**config.mk**
```make
export PLATFORM = asap7
export DESIGN_NAME = osd_cpu_bridge_flat
export DESIGN_NICKNAME = d
export VERILOG_FILES = /design/src/rtl/osd_cpu_bridge_if.sv /design/src/rtl/osd_cpu_bridge.sv /design/src/flat_wrapper.sv
export SDC_FILE = /design/constraint.sdc
export NUM_CORES = 1
export LEC_CHECK = 0
export BUFFER_PORTS_ARGS = -buffer_cell BUFx2_ASAP7_75t_R
export CAP_MARGIN = 20
export CORE_UTILIZATION = 53
export CORNER = TC
export CTS_BUF_LIST = BUFx8_ASAP7_75t_R
export DETAILED_ROUTE_END_ITERATION = 6
export PLACE_DENSITY_LB_ADDON = 0.25
export SYNTH_ARGS = -nofsm -noshare
export SYNTH_HDL_FRONTEND = slang
export SYNTH_SLANG_ARGS = --single-unit
```
**constraint.sdc**
```tcl
# times in ps, capacitances in fF
create_clock -name CK_i -period 449 [get_ports CK_i]
set_input_delay 89.8 -clock CK_i [delete_from_list [all_inputs] [get_ports CK_i]]
set_output_delay 89.8 -clock CK_i [all_outputs]
set_load 0.5 [all_outputs]
```
**src/rtl/osd_cpu_bridge_if.sv**
```systemverilog
// osd_cpu_bridge_if
// Groups the CPU-side request/config signals and the VRAM-side write port of
// the OSD CPU bridge into one bundle.
//   master : CPU / test side. Drives requests, blanking, vertical drive and
//            config. Observes the VRAM port and status.
//   slave  : the bridge itself.
// Signal summary:
//   CMD_STB_i, CMD_WAs_i, CMD_WDs_i : write request strobe (edge), address, data
//   BLANK_i, XVD_i, CPU_USE_i       : video timing and blanking bypass
//   CFG_i, CFG_ARM_i, CLR_i         : config word, arm strobe, sticky clear
//   VRAM_WE_o, VRAM_WAs_o, VRAM_WDs_o : VRAM write port
//   CFG_o, LEVELs_o, OVF_o, CFG_PEND_o : shadowed config and status
interface osd_cpu_bridge_if #(
    parameter int C_AW         = 10,
    parameter int C_DW         = 8,
    parameter int C_CFG_W      = 48,
    parameter int C_FIFO_DEPTH = 8
) ();
    logic                            CMD_STB_i;
    logic [C_AW-1:0]                 CMD_WAs_i;
    logic [C_DW-1:0]                 CMD_WDs_i;
    logic                            BLANK_i;
    logic                            XVD_i;
    logic                            CPU_USE_i;
    logic [C_CFG_W-1:0]              CFG_i;
    logic                            CFG_ARM_i;
    logic                            CLR_i;
    logic                            VRAM_WE_o;
    logic [C_AW-1:0]                 VRAM_WAs_o;
    logic [C_DW-1:0]                 VRAM_WDs_o;
    logic [C_CFG_W-1:0]              CFG_o;
    logic [$clog2(C_FIFO_DEPTH):0]   LEVELs_o;
    logic                            OVF_o;
    logic                            CFG_PEND_o;

    modport master (
        output CMD_STB_i, CMD_WAs_i, CMD_WDs_i, BLANK_i, XVD_i, CPU_USE_i,
               CFG_i, CFG_ARM_i, CLR_i,
        input  VRAM_WE_o, VRAM_WAs_o, VRAM_WDs_o, CFG_o, LEVELs_o, OVF_o,
               CFG_PEND_o
    );

    modport slave (
        input  CMD_STB_i, CMD_WAs_i, CMD_WDs_i, BLANK_i, XVD_i, CPU_USE_i,
               CFG_i, CFG_ARM_i, CLR_i,
        output VRAM_WE_o, VRAM_WAs_o, VRAM_WDs_o, CFG_o, LEVELs_o, OVF_o,
               CFG_PEND_o
    );
endinterface

```
**src/rtl/osd_cpu_bridge.sv**
```systemverilog
// osd_cpu_bridge
// Queues CPU VRAM writes and drains them only during video blanking, with at
// most C_MAX_BURST writes per blanking interval (unless CPU_USE_i bypasses the
// gating). Also shadows a display-config word so that it changes only at
// vertical sync.
// Ports:
//   CK_i    : system clock
//   SYS_R_i : synchronous active-high reset
//   bus     : osd_cpu_bridge_if.slave (requests, timing, config, VRAM port,
//             status)
module osd_cpu_bridge #(
    parameter int C_AW         = 10,
    parameter int C_DW         = 8,
    parameter int C_FIFO_DEPTH = 8,
    parameter int C_CFG_W      = 48,
    parameter int C_MAX_BURST  = 4
) (
    input  logic              CK_i,
    input  logic              SYS_R_i,
    osd_cpu_bridge_if.slave   bus
);
    localparam int PW = $clog2(C_FIFO_DEPTH);
    localparam int EW = C_AW + C_DW;
    localparam int CW = $clog2(C_MAX_BURST + 1);
    localparam logic [PW:0]   DEPTHC = (PW+1)'(C_FIFO_DEPTH);
    localparam logic [PW:0]   PONE   = (PW+1)'(1);
    localparam logic [CW-1:0] MAXC   = CW'(C_MAX_BURST);
    localparam logic [CW-1:0] CONE   = CW'(1);

    typedef enum logic [1:0] {S_IDLE, S_WAIT_BLK, S_WRITE, S_HOLD} state_t;

    state_t            state;
    logic              stb_q, blank_q, xvd_q, arm_q;
    logic              push_valid;
    logic [EW-1:0]     push_entry;
    logic [EW-1:0]     mem [C_FIFO_DEPTH];
    logic [PW:0]       wr_ptr, rd_ptr, level, level_next;
    logic              full, empty, push, pop;
    logic [CW-1:0]     burst_cnt;
    logic              burst_done;
    logic [C_AW-1:0]   last_addr;
    logic [C_DW-1:0]   last_data;
    logic [EW-1:0]     head;
    logic [C_CFG_W-1:0] staging, cfg_shadow;
    logic              cfg_pend, ovf;
    logic              blank_rise, blank_fall, xvd_fall, arm_rise, write_ok, we;

    assign level      = wr_ptr - rd_ptr;
    assign full       = (level == DEPTHC);
    assign empty      = (level == '0);
    assign head       = mem[rd_ptr[PW-1:0]];
    assign blank_rise = bus.BLANK_i & ~blank_q;
    assign blank_fall = ~bus.BLANK_i & blank_q;
    assign xvd_fall   = ~bus.XVD_i & xvd_q;
    assign arm_rise   = bus.CFG_ARM_i & ~arm_q;

    // Write enable is decoded from the registered state so that the popped
    // entry appears on the VRAM port in the same cycle, and so that a reset
    // arriving mid-burst can suppress it immediately.
    assign write_ok   = ~empty & (bus.CPU_USE_i | (burst_cnt < MAXC));
    assign we         = (state == S_WRITE) & write_ok & ~SYS_R_i;
    assign pop        = we;
    // A simultaneous pop frees a slot, so a push into a full queue is still
    // accepted in that cycle.
    assign push       = push_valid & (~full | pop);
    assign level_next = level + {{PW{1'b0}}, push} - {{PW{1'b0}}, pop};
    assign burst_done = (burst_cnt >= MAXC) | (pop & (burst_cnt == MAXC - CONE));

    // Edge detectors and request capture. The strobe history resets to 1 so
    // a strobe already high when reset releases does not count as a request.
    always_ff @(posedge CK_i) begin
        if (SYS_R_i) begin
            stb_q      <= 1'b1;
            blank_q    <= 1'b0;
            xvd_q      <= 1'b0;
            arm_q      <= 1'b0;
            push_valid <= 1'b0;
            push_entry <= '0;
        end else begin
            stb_q      <= bus.CMD_STB_i;
            blank_q    <= bus.BLANK_i;
            xvd_q      <= bus.XVD_i;
            arm_q      <= bus.CFG_ARM_i;
            push_valid <= bus.CMD_STB_i & ~stb_q;
            if (bus.CMD_STB_i & ~stb_q)
                push_entry <= {bus.CMD_WAs_i, bus.CMD_WDs_i};
        end
    end

    // Queue storage; contents need no reset because the pointers define
    // validity.
    always_ff @(posedge CK_i) begin
        if (!SYS_R_i && push)
            mem[wr_ptr[PW-1:0]] <= push_entry;
    end

    // Queue pointers carry one extra MSB to tell full from empty.
    always_ff @(posedge CK_i) begin
        if (SYS_R_i) begin
            wr_ptr <= '0;
            rd_ptr <= '0;
        end else begin
            if (push) wr_ptr <= wr_ptr + PONE;
            if (pop)  rd_ptr <= rd_ptr + PONE;
        end
    end

    // Sticky overflow; a drop in the same cycle as a clear wins.
    always_ff @(posedge CK_i) begin
        if (SYS_R_i)
            ovf <= 1'b0;
        else if (push_valid && !push)
            ovf <= 1'b1;
        else if (bus.CLR_i)
            ovf <= 1'b0;
    end

    // Drain FSM with burst counter and the held VRAM address/data. A blanking
    // fall ends a burst after the current write; an empty queue returns to
    // idle; the burst limit parks the FSM until blanking ends.
    always_ff @(posedge CK_i) begin
        if (SYS_R_i) begin
            state     <= S_IDLE;
            burst_cnt <= '0;
            last_addr <= '0;
            last_data <= '0;
        end else begin
            if (blank_rise)
                burst_cnt <= pop ? CONE : '0;
            else if (pop && burst_cnt != MAXC)
                burst_cnt <= burst_cnt + CONE;
            if (pop) begin
                last_addr <= head[EW-1:C_DW];
                last_data <= head[C_DW-1:0];
            end
            case (state)
                S_IDLE:
                    if (!empty) state <= S_WAIT_BLK;
                S_WAIT_BLK:
                    if ((bus.BLANK_i || bus.CPU_USE_i) && !empty) state <= S_WRITE;
                S_WRITE:
                    if (!bus.CPU_USE_i && blank_fall)
                        state <= S_WAIT_BLK;
                    else if (level_next == '0)
                        state <= S_IDLE;
                    else if (!bus.CPU_USE_i && burst_done)
                        state <= S_HOLD;
                S_HOLD:
                    if (blank_fall) state <= S_WAIT_BLK;
                default:
                    state <= S_IDLE;
            endcase
        end
    end

    // Config shadowing. When an arm and a vertical-sync edge coincide, the
    // older staged value is applied and the newly armed one stays pending.
    always_ff @(posedge CK_i) begin
        if (SYS_R_i) begin
            staging    <= '0;
            cfg_shadow <= '0;
            cfg_pend   <= 1'b0;
        end else begin
            if (xvd_fall && cfg_pend)
                cfg_shadow <= staging;
            if (arm_rise) begin
                staging  <= bus.CFG_i;
                cfg_pend <= 1'b1;
            end else if (xvd_fall && cfg_pend) begin
                cfg_pend <= 1'b0;
            end
        end
    end

    assign bus.VRAM_WE_o  = we;
    assign bus.VRAM_WAs_o = we ? head[EW-1:C_DW] : last_addr;
    assign bus.VRAM_WDs_o = we ? head[C_DW-1:0]  : last_data;
    assign bus.CFG_o      = cfg_shadow;
    assign bus.LEVELs_o   = level;
    assign bus.OVF_o      = ovf;
    assign bus.CFG_PEND_o = cfg_pend;
endmodule

```
**src/flat_wrapper.sv**
```systemverilog
// flat-port wrapper written by rule: the top's interface ports become plain ports
module osd_cpu_bridge_flat 
#(
    parameter int C_AW         = 10,
    parameter int C_DW         = 8,
    parameter int C_FIFO_DEPTH = 8,
    parameter int C_CFG_W      = 48,
    parameter int C_MAX_BURST  = 4
)
  (CK_i, SYS_R_i, bus_CMD_STB_i, bus_CMD_WAs_i, bus_CMD_WDs_i, bus_BLANK_i, bus_XVD_i, bus_CPU_USE_i, bus_CFG_i, bus_CFG_ARM_i, bus_CLR_i, bus_VRAM_WE_o, bus_VRAM_WAs_o, bus_VRAM_WDs_o, bus_CFG_o, bus_LEVELs_o, bus_OVF_o, bus_CFG_PEND_o);
  osd_cpu_bridge_if #(.C_AW(C_AW), .C_DW(C_DW), .C_CFG_W(C_CFG_W), .C_FIFO_DEPTH(C_FIFO_DEPTH)) bus_i ();
  input  logic CK_i;
  input  logic SYS_R_i;
  input wire logic [$bits(bus_i.CMD_STB_i)-1:0] bus_CMD_STB_i;
  input wire logic [$bits(bus_i.CMD_WAs_i)-1:0] bus_CMD_WAs_i;
  input wire logic [$bits(bus_i.CMD_WDs_i)-1:0] bus_CMD_WDs_i;
  input wire logic [$bits(bus_i.BLANK_i)-1:0] bus_BLANK_i;
  input wire logic [$bits(bus_i.XVD_i)-1:0] bus_XVD_i;
  input wire logic [$bits(bus_i.CPU_USE_i)-1:0] bus_CPU_USE_i;
  input wire logic [$bits(bus_i.CFG_i)-1:0] bus_CFG_i;
  input wire logic [$bits(bus_i.CFG_ARM_i)-1:0] bus_CFG_ARM_i;
  input wire logic [$bits(bus_i.CLR_i)-1:0] bus_CLR_i;
  output wire logic [$bits(bus_i.VRAM_WE_o)-1:0] bus_VRAM_WE_o;
  output wire logic [$bits(bus_i.VRAM_WAs_o)-1:0] bus_VRAM_WAs_o;
  output wire logic [$bits(bus_i.VRAM_WDs_o)-1:0] bus_VRAM_WDs_o;
  output wire logic [$bits(bus_i.CFG_o)-1:0] bus_CFG_o;
  output wire logic [$bits(bus_i.LEVELs_o)-1:0] bus_LEVELs_o;
  output wire logic [$bits(bus_i.OVF_o)-1:0] bus_OVF_o;
  output wire logic [$bits(bus_i.CFG_PEND_o)-1:0] bus_CFG_PEND_o;
  assign bus_i.CMD_STB_i = bus_CMD_STB_i;
  assign bus_i.CMD_WAs_i = bus_CMD_WAs_i;
  assign bus_i.CMD_WDs_i = bus_CMD_WDs_i;
  assign bus_i.BLANK_i = bus_BLANK_i;
  assign bus_i.XVD_i = bus_XVD_i;
  assign bus_i.CPU_USE_i = bus_CPU_USE_i;
  assign bus_i.CFG_i = bus_CFG_i;
  assign bus_i.CFG_ARM_i = bus_CFG_ARM_i;
  assign bus_i.CLR_i = bus_CLR_i;
  assign bus_VRAM_WE_o = bus_i.VRAM_WE_o;
  assign bus_VRAM_WAs_o = bus_i.VRAM_WAs_o;
  assign bus_VRAM_WDs_o = bus_i.VRAM_WDs_o;
  assign bus_CFG_o = bus_i.CFG_o;
  assign bus_LEVELs_o = bus_i.LEVELs_o;
  assign bus_OVF_o = bus_i.OVF_o;
  assign bus_CFG_PEND_o = bus_i.CFG_PEND_o;
  osd_cpu_bridge #(.C_AW(C_AW), .C_DW(C_DW), .C_FIFO_DEPTH(C_FIFO_DEPTH), .C_CFG_W(C_CFG_W), .C_MAX_BURST(C_MAX_BURST)) u_core (.CK_i(CK_i), .SYS_R_i(SYS_R_i), .bus(bus_i));
endmodule
```
==> results.md, run 1 <==
* Flops & latches, synth at 299
* Largest net degree at the start of global routing at 147
* Slack of the critical path at -59.8 ps
* Setup CP Type: reg -> out
* Chip height at 21.0 um
* Routability Congestion at 0.557
* Async SR Flop Fraction at 0%
* CTS tree: done
* Post-Syn Nets at 1516
* Die ar. at 440 sq um
* Setup crit end kind: primary output
* HPWL Detailed at 2.42 mm
* Worst-path cell chain: INVx1, AND2x2, FAx1, XNOR2x2, XNOR2x2, AND2x4, AO21x2, INVx3, BUFx6f, AND3x1, AO21x2, BUFx3
* TritonCTS Buffers at 37
* First-pass detailed-route iteration total at 4
* Post-synthesis simple-gate area fraction at 21.6%
* Clock Skews at 6.37 ps
* Row cnt at 69
* 1st-iter DRT viols at 255
* Yosys top cell area share at 45.7%
* Family with the most delay on the worst path: XOR/XNOR gates
* Max-cap violations at 0
* N_diodes at 0
* Routed wire length at 3.57 mm
* Final ANT Viol Nets at 0
* Place WS at 7.29 ps
* Via-to-Cell Ratio at 7.20
* Die W at 21.0 um
* Compound-Gate Fraction of Synth Area at 22.8%
* Max transition margin at 24.5%
* Top cells by area, synth: DFFHQNx1 (46%), OA211x2 (12%), NAND2x1 (11%), AOI21x1 (6.6%), AND3x1 (4.4%)
* First-pass GRT wire length at 5.66 mm
* Post-route DRC at 0
* Required time worst endpoint at 359 ps
* Sequential-to-total area share from yosys stat at 45.7%
* Top FF cell, synth: DFFHQNx1
* Total congestion overflow at 0
* Area growth from synthesis to layout at 10.4%
* Minimum clock period at 509 ps
* Initial Utilization at 54.2%
* Clk Latency, worst-skew pair at 83 ps
* Worst-path clk slew at 15 ps
* Endpoints failing setup at 19
* Worst hold slack at 27.8 ps
* Via count at 12362
* Worst path buffer plus inverter count at 4
* GRT Total Usage at 9.81%
* Fmax achieved at 1970 MHz
* Slew Viols, Final at 0
* Worst vdd rail ir drop at 2350 uV
* Hold Path Class: in -> reg
* Critical path arrival at 419 ps
* I/O pins at 147
* Pwr per Cell Area at 7790 mW/mm^2
* Htree depth at 2
* Proportion of layout cells with a drive suffix above 1 at 37.9%
* Final-report hold violation count at 0
* Synth Warn # at 1
* Adder-cell share of the synthesized area at 0.107%
* Status: complete, but fails checks
* CP Max Fanout at 4
* IO Port Bufs at 146
* Largest family of logic cells by synthesized area: compound AO/OA/AOI/OAI gates
* Routed WL per cell at 2.08 um
* Bufs on Longest Clock Path at 3
* Final worst-path cycle share at 113%
* Failing checks: setup timing
* Final nets at 1628
* Vias in the first global route at 11239
* RSZ-0062 raised after global routing: true
* Crit start category: register
* CTS Hold Bufs at 0
* Xor/xnor cell area share of the yosys netlist at 0.925%
* Mean Syn Cell Area at 0.132 sq um
* Slew @ Worst Pin at 241 ps
* Largest area contributor in the netlist: DFFHQNx1
* Slowest CP cell: DFFHQNx1
* CTS root buf: BUFx8
* Critical path's largest stage delay at 54 ps
* Core area at 352 sq um
* Mapped Cells at 1441
* Synthesized area at 191 sq um
* Netlist cell types at 34
* Leak at 0.217 uW
* Clock sink total at 299
## what timing repair did
action	in CTS	in global routing
endpoints found under the hold margin	0	0
resized for setup	19	3
setup buffers	7	1
setup endpoints to repair	19	19
cloned	1	0
pin swaps	6	4
## final cells by class
cell class	count	area (sq um)
fill	1839	142
tap	138	4.02
multi-input combinational	858	86.8
clock inverter	18	0.962
sequential	299	87.2
inverter	160	7.12
timing repair buffer	196	16.3
clock buffer	46	8.05
timing repair inverter	1	0.0729
## cell usage after synthesis (2+ instances only)
master    count
AOI21x1     108
AO21x2       15
OA21x2       44
DFFHQNx1    299
OR3x1        38
OR4x1         6
BUFx3        14
INVx2         2
AO21x1       11
NAND2x1     231
NOR2x1       10
INVx1       157
BUFx6f        5
OR2x2         5
NAND2x2       4
XNOR2x2       7
XOR2x2        4
AND2x2       71
OAI21x1       3
AO22x1        2
OA211x2     192
AND3x1       97
BUFx4f        4
AOI211x1      2
BUFx2       101
## power breakdown
part           total, uW  internal [uW]  switching [uW]
combinational        128           76.1            52.0
clock                636            355             281
sequential           877            843            33.8
total               1640           1270             367
## logic make-up (layout without fill, tap and decap cells)
family / Yosys count / after routing
AO/OA/AOI/OAI: 381 / 381
adder cells (fa/ha/maj): 1 / 1
buffers and inverters: 284 / 421
flip-flops: 299 / 299
XOR/XNOR: 11 / 11
AND/OR/NAND/NOR: 465 / 465
## placed cells by master, fill, tap and decap left out, drive strengths merged, types with 2 or more instances in the layout
cell and instances:
DFFHQN 299, BUF 242, NAND2 235, OA211 192
INV 179, AOI21 108, AND3 98, AND2 72
OA21 44, OR3 38, AO21 26, NOR2 10
XNOR2 7, OR4 6, OR2 5, XOR2 4
OAI21 3, AO22 2, AOI211 2
## worst register-to-register path, stage by stage, from the launching register on
cell and delay [ps]:
DFFHQNx1 54, INVx1 14, AND2x2 25, FAx1 24, XNOR2x2 41, XNOR2x2 28
AND2x4 20, BUFx3 18, NAND2x1 20, OA211x2 48, AND3x1 34, BUFx6f 35
OA21x2 50
## sequential cells by signal, summed over array words and instances (netlist names), named ones only
register               count
u_core.arm_q               1
u_core.push_valid          1
u_core.staging            48
u_core.blank_q             1
u_core.mem               144
u_core.bus.CFG_o          48
u_core.bus.OVF_o           1
u_core.stb_q               1
u_core.xvd_q               1
u_core.wr_ptr              4
u_core.state               2
u_core.last_addr          10
u_core.bus.CFG_PEND_o      1
u_core.push_entry         18
u_core.burst_cnt           3
u_core.rd_ptr              4
u_core.last_data           8
## worst paths after layout
path	slack [ps]	end	depth (start not counted)	from
worst min register to register	53	u_core.mem[7][13]	1	u_core.mem[7][13]
worst max register to register	23	u_core.mem[6][12]	12	u_core.rd_ptr[0]
worst min-delay path	28	u_core.arm_q	2	bus_CFG_ARM_i
worst max-delay path	-60	bus_VRAM_WDs_o[1]	12	u_core.rd_ptr[0]
## metrics by stage
step | instances | instance area, sq um | util (%) | power, uW | TNS [ps]
finish | 1716 | 211 | 59.8 | 1640 | -1069
detailed placement | 1644 | 200 | 56.9 | 1030 | 0
CTS | 1715 | 210 | 59.8 | 1650 | -1217
global route | 1716 | 211 | 59.8 | 1680 | -1368
floorplan | 1441 | 191 | - | 1010 | 0
global placement | 1644 | 200 | 56.9 | 1030 | 0
## routing by layer
metal  track usage, %  vias to the layer above  wire (um)
M7                  0                        -          0
M6                  0                        0          0
M5               2.13                        0         97
M4               4.15                      111        409
M3               18.1                      580       1580
M2               23.9                     6654       1480
M1                  -                     5017          -
(Power assumes the default switching activity.)
==> run 2, diff against run 1 <==
--- a/config.mk
+++ b/config.mk
@@ -7,7 +7,7 @@
 export LEC_CHECK = 0
 export BUFFER_PORTS_ARGS = -buffer_cell BUFx2_ASAP7_75t_R
 export CAP_MARGIN = 20
-export CORE_UTILIZATION = 53
+export CORE_UTILIZATION = 55
 export CORNER = TC
 export CTS_BUF_LIST = BUFx8_ASAP7_75t_R
 export DETAILED_ROUTE_END_ITERATION = 6
@@ -15,3 +15,4 @@
 export SYNTH_ARGS = -nofsm -noshare
 export SYNTH_HDL_FRONTEND = slang
 export SYNTH_SLANG_ARGS = --single-unit
+export TNS_END_PERCENT = 50
==> results.md, run 2 (synthesized netlist as in run 1, its figures left out) <==
* Status: complete, but fails checks
* Failing checks: setup timing
* Most common cell after layout, fill and taps aside: DFFHQNx1
* CTS tree: done
* Total congestion overflow at 0
* N_diodes at 0
* Post-route DRC at 0
* Row cnt at 68
* Worst hold path cell count at 2
* Reg2Reg Depth at 12
* IO Port Bufs at 146
* RR Startpoint: u_core.rd_ptr[0]
* Clock Skews at 6.96 ps
* Max transition margin at 17.6%
* Minimum clock period at 531 ps
* Routed wire length at 3.64 mm
* Die W at 20.6 um
* I/O pins at 147
* CTS Hold Bufs at 0
* Placed cell count at 1636
* Max-cap violations at 0
* Worst vdd rail ir drop at 2320 uV
* Clk Latency, worst-skew pair at 83 ps
* DP Area at 200 sq um
* Setup crit end kind: primary output
* Crit start category: register
* Critical path arrival at 442 ps
* Leak at 0.216 uW
* Via count at 12538
* Final nets at 1621
* Die ar. at 425 sq um
* Initial Utilization at 55.9%
* Slack of the critical path at -82.4 ps
* Area growth from synthesis to layout at 10.1%
* Proportion of layout cells with a drive suffix above 1 at 37.7%
* GRT Total Usage at 10.2%
* Required time worst endpoint at 359 ps
* Final ANT Viol Nets at 0
* HPWL Detailed at 2.37 mm
* Pwr per Cell Area at 7860 mW/mm^2
* Routed WL per cell at 2.14 um
* Finished Layout Cells at 1705
* Routability Congestion at 0.564
* Chip height at 20.6 um
* Worst-path clk slew at 15 ps
* Slowest CP cell: OA211x2
* Final-report hold violation count at 0
* RSZ-0062 raised after global routing: true
* Filler Cells Inserted at 1770
* First-pass GRT wire length at 5.73 mm
* Largest register FFs at 144
* Endpoints failing setup at 19
* CP Max Fanout at 144
* Most frequent cells in the layout: DFFHQNx1 (298), NAND2x1 (231), OA211x2 (192)
* Core area at 341 sq um
* Post-route cell area at 210 sq um
* Htree depth at 2
* Largest net degree at the start of global routing at 147
* Slew @ Worst Pin at 264 ps
* First-pass detailed-route iteration total at 4
* 1st-iter DRT viols at 301
* Clock sink total at 299
* Hold Path Origin: bus_XVD_i
* Setup CP Type: reg -> out
* Hold endpoint: u_core.xvd_q
* Via-to-Cell Ratio at 7.35
* Vias in the first global route at 11290
* Hold Path Class: in -> reg
* Slew Viols, Final at 0
* Worst-path cell chain: BUFx24, OA211x2, OR3x1, AND3x1, AO21x1, BUFx2
* Fmax achieved at 1880 MHz
* Reg-to-reg slack, setup at 12 ps
* Critical path's largest stage delay at 74 ps
* Bufs on Longest Clock Path at 3
* Final worst-path cycle share at 118%
* CTS root buf: BUFx8
* TritonCTS Buffers at 37
* Reg-to-Reg End: u_core.mem[1][13]
* Worst hold slack at 30.8 ps
-- run 2: cell count changes in the layout (fill, tap and decap cells not counted) --
cell    before  now
BUFx2      137  133
INVx1      170  167
BUFx10       2    0
BUFx8       46   48
BUFx24       0    1
BUFx4f       1    0
BUFx6f      15   14
INVx6        1    0
-- run 2: worst max path at each step --
| stage | slack, ps | from | to | cells past startpoint |
|---|---|---|---|---|
| after floorplan | 23 | u_core.rd_ptr[0] | bus_VRAM_WAs_o[0] | 11 |
| after global placement | 9 | u_core.rd_ptr[0] | bus_VRAM_WAs_o[2] | 11 |
| after detailed placement | -2 | u_core.rd_ptr[0] | bus_VRAM_WAs_o[4] | 11 |
| after CTS | -66 | u_core.rd_ptr[0] | bus_VRAM_WDs_o[7] | 11 |
| after global routing | -77 | u_core.rd_ptr[0] | bus_VRAM_WDs_o[0] | 12 |
| final | -82 | register | bus_VRAM_WDs_o[7] | 6 |
-- run 2: layout make-up --
class	instances	area [sq um]	area share (%)
flip-flops and latches	299	87.2	41.5
multi-input cells	858	86.8	41.3
clock inverters	14	0.700	0.333
repair inverters	1	0.0875	0.0416
repair buffers	189	15.8	7.50
inverters	160	7.12	3.39
well taps	136	3.97	1.89
clock buffers	48	8.40	4.00
-- run 2: where the power goes --
group	internal (uW)	switching [uW]	leakage (uW)
clock network	367	277	0.0120
registers	843	33.7	0.0657
logic	76.1	53.8	0.138
total	1290	364	0.216
-- run 2: critical path, delay by kind of cell, from the launching register on --
family	cells	cell delay, ps
buffers and inverters	2	59
DFF	1	72
and+or+nand+nor	2	62
AOI/OAI and AO/OA	2	98
-- run 2: metrics by stage --
step | utilization (%) | worst slack [ps] | total power [uW] | setup TNS [ps]
2_1_floorplan | - | 23.3 | 1010 | 0
3_3_place_gp | 58.6 | 8.54 | 1030 | 0
3_5_place_dp | 58.6 | -1.55 | 1030 | -6.39
4_1_cts | 61.4 | -65.7 | 1650 | -1165
5_1_grt | 61.6 | -76.8 | 1690 | -1365
6_report | 61.6 | -82.4 | 1650 | -1225
-- run 2: routing by layer --
metal	GRT usage [%]	up-vias	routed length [um]	part of all wire, %
M5	2.14	0	90	2.5
M4	3.93	107	390	11
M1	-	5001	-	-
M3	19.2	663	1690	46
M6	0	0	0	0
M2	24.5	6767	1470	40
M7	0	-	0	0
-- run 2: what timing repair did --
action | in CTS | in global routing
pin swaps | 0 | 11
gates cloned | 1 | 0
gates resized for setup | 17 | 7
setup buffers | 0 | 6
endpoints found under the setup margin | 19 | 19
hold endpoints to repair | 0 | 0
==> run 3, diff against run 2 <==
--- a/config.mk
+++ b/config.mk
@@ -7,7 +7,7 @@
 export LEC_CHECK = 0
 export BUFFER_PORTS_ARGS = -buffer_cell BUFx2_ASAP7_75t_R
 export CAP_MARGIN = 20
-export CORE_UTILIZATION = 55
+export CORE_UTILIZATION = 38
 export CORNER = TC
 export CTS_BUF_LIST = BUFx8_ASAP7_75t_R
 export DETAILED_ROUTE_END_ITERATION = 6
==> results.md, run 3 (synthesized netlist as in run 1, its figures left out) <==
* Initial Utilization at 38.5%
* Pwr per Cell Area at 7820 mW/mm^2
* Final worst-path cycle share at 113%
* Status: complete, but fails checks
* Bufs on Longest Clock Path at 3
* GRT Total Usage at 8.21%
* RSZ-0062 raised after global routing: true
* Failing checks: setup timing
* Slew @ Worst Pin at 188 ps
* Routed WL per cell at 2.32 um
* Proportion of layout cells with a drive suffix above 1 at 37.9%
* Largest net degree at the start of global routing at 115
* Total congestion overflow at 0
* Via count at 12453
* Leak at 0.217 uW
* Routed wire length at 4.05 mm
* Slack of the critical path at -60.0 ps
* First-pass detailed-route iteration total at 4
* Clock Skews at 6.72 ps
* Slew Viols, Final at 0
* Die W at 24.4 um
* Routability Congestion at 0.542
* IO Port Bufs at 146
* Clk Latency, worst-skew pair at 85 ps
* CTS root buf: BUFx8
* Htree depth at 2
* Hold Path Class: in -> reg
* Endpoints failing setup at 19
* Worst-path cell chain: INVx1, AND2x2, FAx1, XNOR2x2, XNOR2x2, AND2x4, AO21x2, BUFx6f, AO21x2, BUFx2
* Chip height at 24.4 um
* Post-route DRC at 0
* Setup crit end kind: primary output
* Filler Cells Inserted at 2462
* CTS tree: done
* HPWL Detailed at 2.69 mm
* Critical path's largest stage delay at 54 ps
* Core area at 495 sq um
* Area growth from synthesis to layout at 10.9%
* 1st-iter DRT viols at 311
* TritonCTS Buffers at 38
* Required time worst endpoint at 359 ps
* Minimum clock period at 509 ps
* Max-cap violations at 0
* Die ar. at 596 sq um
* Reg2Reg Depth at 13
* Slowest CP cell: DFFHQNx1
* M4 wire length at 418 um
* Crit start category: register
* CP Max Fanout at 21
* Final ANT Viol Nets at 0
* Most frequent cells in the layout: DFFHQNx1 (298), NAND2x1 (231), OA211x2 (192)
* First-pass GRT wire length at 6.17 mm
* Fin Setup TNS at -1081 ps
* Setup CP Type: reg -> out
* Largest register FFs at 144
* Worst-path clk slew at 15 ps
* Vias in the first global route at 11374
* WL M3 at 1.75 mm
* Critical path arrival at 419 ps
* Clock sink total at 299
* Worst vdd rail ir drop at 2500 uV
* I/O pins at 147
* Most common cell after layout, fill and taps aside: DFFHQNx1
* Final core occ at 42.8%
* Worst hold path cell count at 2
* Row cnt at 82
* Fmax achieved at 1960 MHz
* Max transition margin at 41.1%
* Routed length on M2 at 1.75 mm
* N_diodes at 0
* Via-to-Cell Ratio at 7.14
* Final nets at 1629
* Final-report hold violation count at 0
==> run 3: cell types whose count changed in the layout (fill, tap and decap cells not counted), moves of 2 or more <==
cell     before  now
INVx3         3    6
BUFx16f       0    2
INVx1       167  170
BUFx3        41   35
BUFx2       133  142
==> run 3: per-layer routing <==
layer | track usage, % | vias to the layer above | part of all wire, %
M3 | 14.7 | 565 | 43
M5 | 2.30 | 0 | 3.4
M2 | 19.6 | 6749 | 43
M7 | 0 | - | 0
M1 | - | 5019 | -
M6 | 0 | 0 | 0
M4 | 3.87 | 120 | 10
==> run 3: metrics by stage <==
stage	cell area, sq um	power (uW)	hold WS, ps	worst slack (ps)	std cells
final	212	1650	25.4	-60.0	1743
after global routing	212	1700	20.4	-80.4	1743
after CTS	211	1660	21.4	-72.2	1741
after detailed placement	201	1030	53.1	3.69	1668
after global placement	201	1030	52.6	6.85	1668
after floorplan	191	1010	51.5	23.3	1441
==> run 3: path summary, 6_finish.rpt <==
| path | endpoint | slack [ps] | from |
|---|---|---|---|
| max | bus_VRAM_WAs_o[0] | -60 | u_core.rd_ptr[0] |
| min | u_core.arm_q | 25 | bus_CFG_ARM_i |
| max reg2reg | u_core.mem[2][12] | 22 | u_core.rd_ptr[0] |
| min reg2reg | u_core.mem[3][9] | 53 | u_core.mem[3][9] |
==> run 3: area by class of cell <==
cell class / instances / area (sq um) / share of cell area [%]
flip-flops and latches: 299 / 87.2 / 41.2
multi-input cells: 858 / 86.8 / 41.0
repair buffers: 195 / 16.4 / 7.77
clock buffers: 47 / 8.22 / 3.88
inverters: 160 / 7.12 / 3.36
well taps: 164 / 4.78 / 2.26
clock inverters: 18 / 0.889 / 0.420
repair inverters: 2 / 0.160 / 0.0758
==> run 3: where the power goes <==
| part | total (uW) | switching (uW) | leakage, uW | internal (uW) |
|---|---|---|---|---|
| Sequential | 877 | 34.0 | 0.0657 | 843 |
| Combinational | 131 | 53.4 | 0.139 | 77.4 |
| Clock | 647 | 285 | 0.0119 | 361 |
| Total | 1650 | 373 | 0.217 | 1280 |
==> run 3: repair_timing <==
item	in CTS	in global routing
setup buffers	6	0
endpoints found under the hold margin	0	0
gates cloned	2	0
pin swaps	9	5
hold buffers	0	0
resized for setup	13	0
endpoints found under the setup margin	19	19
==> run 3: critical path, delay by kind of cell, from the launching register on <==
kind / cells / cell delay [ps]
AO/OA/AOI/OAI: 2 / 71
XOR/XNOR: 2 / 69
adder cells (fa/ha/maj): 1 / 24
buffers and inverters: 3 / 65
flip-flops: 1 / 54
AND/OR/NAND/NOR: 2 / 43
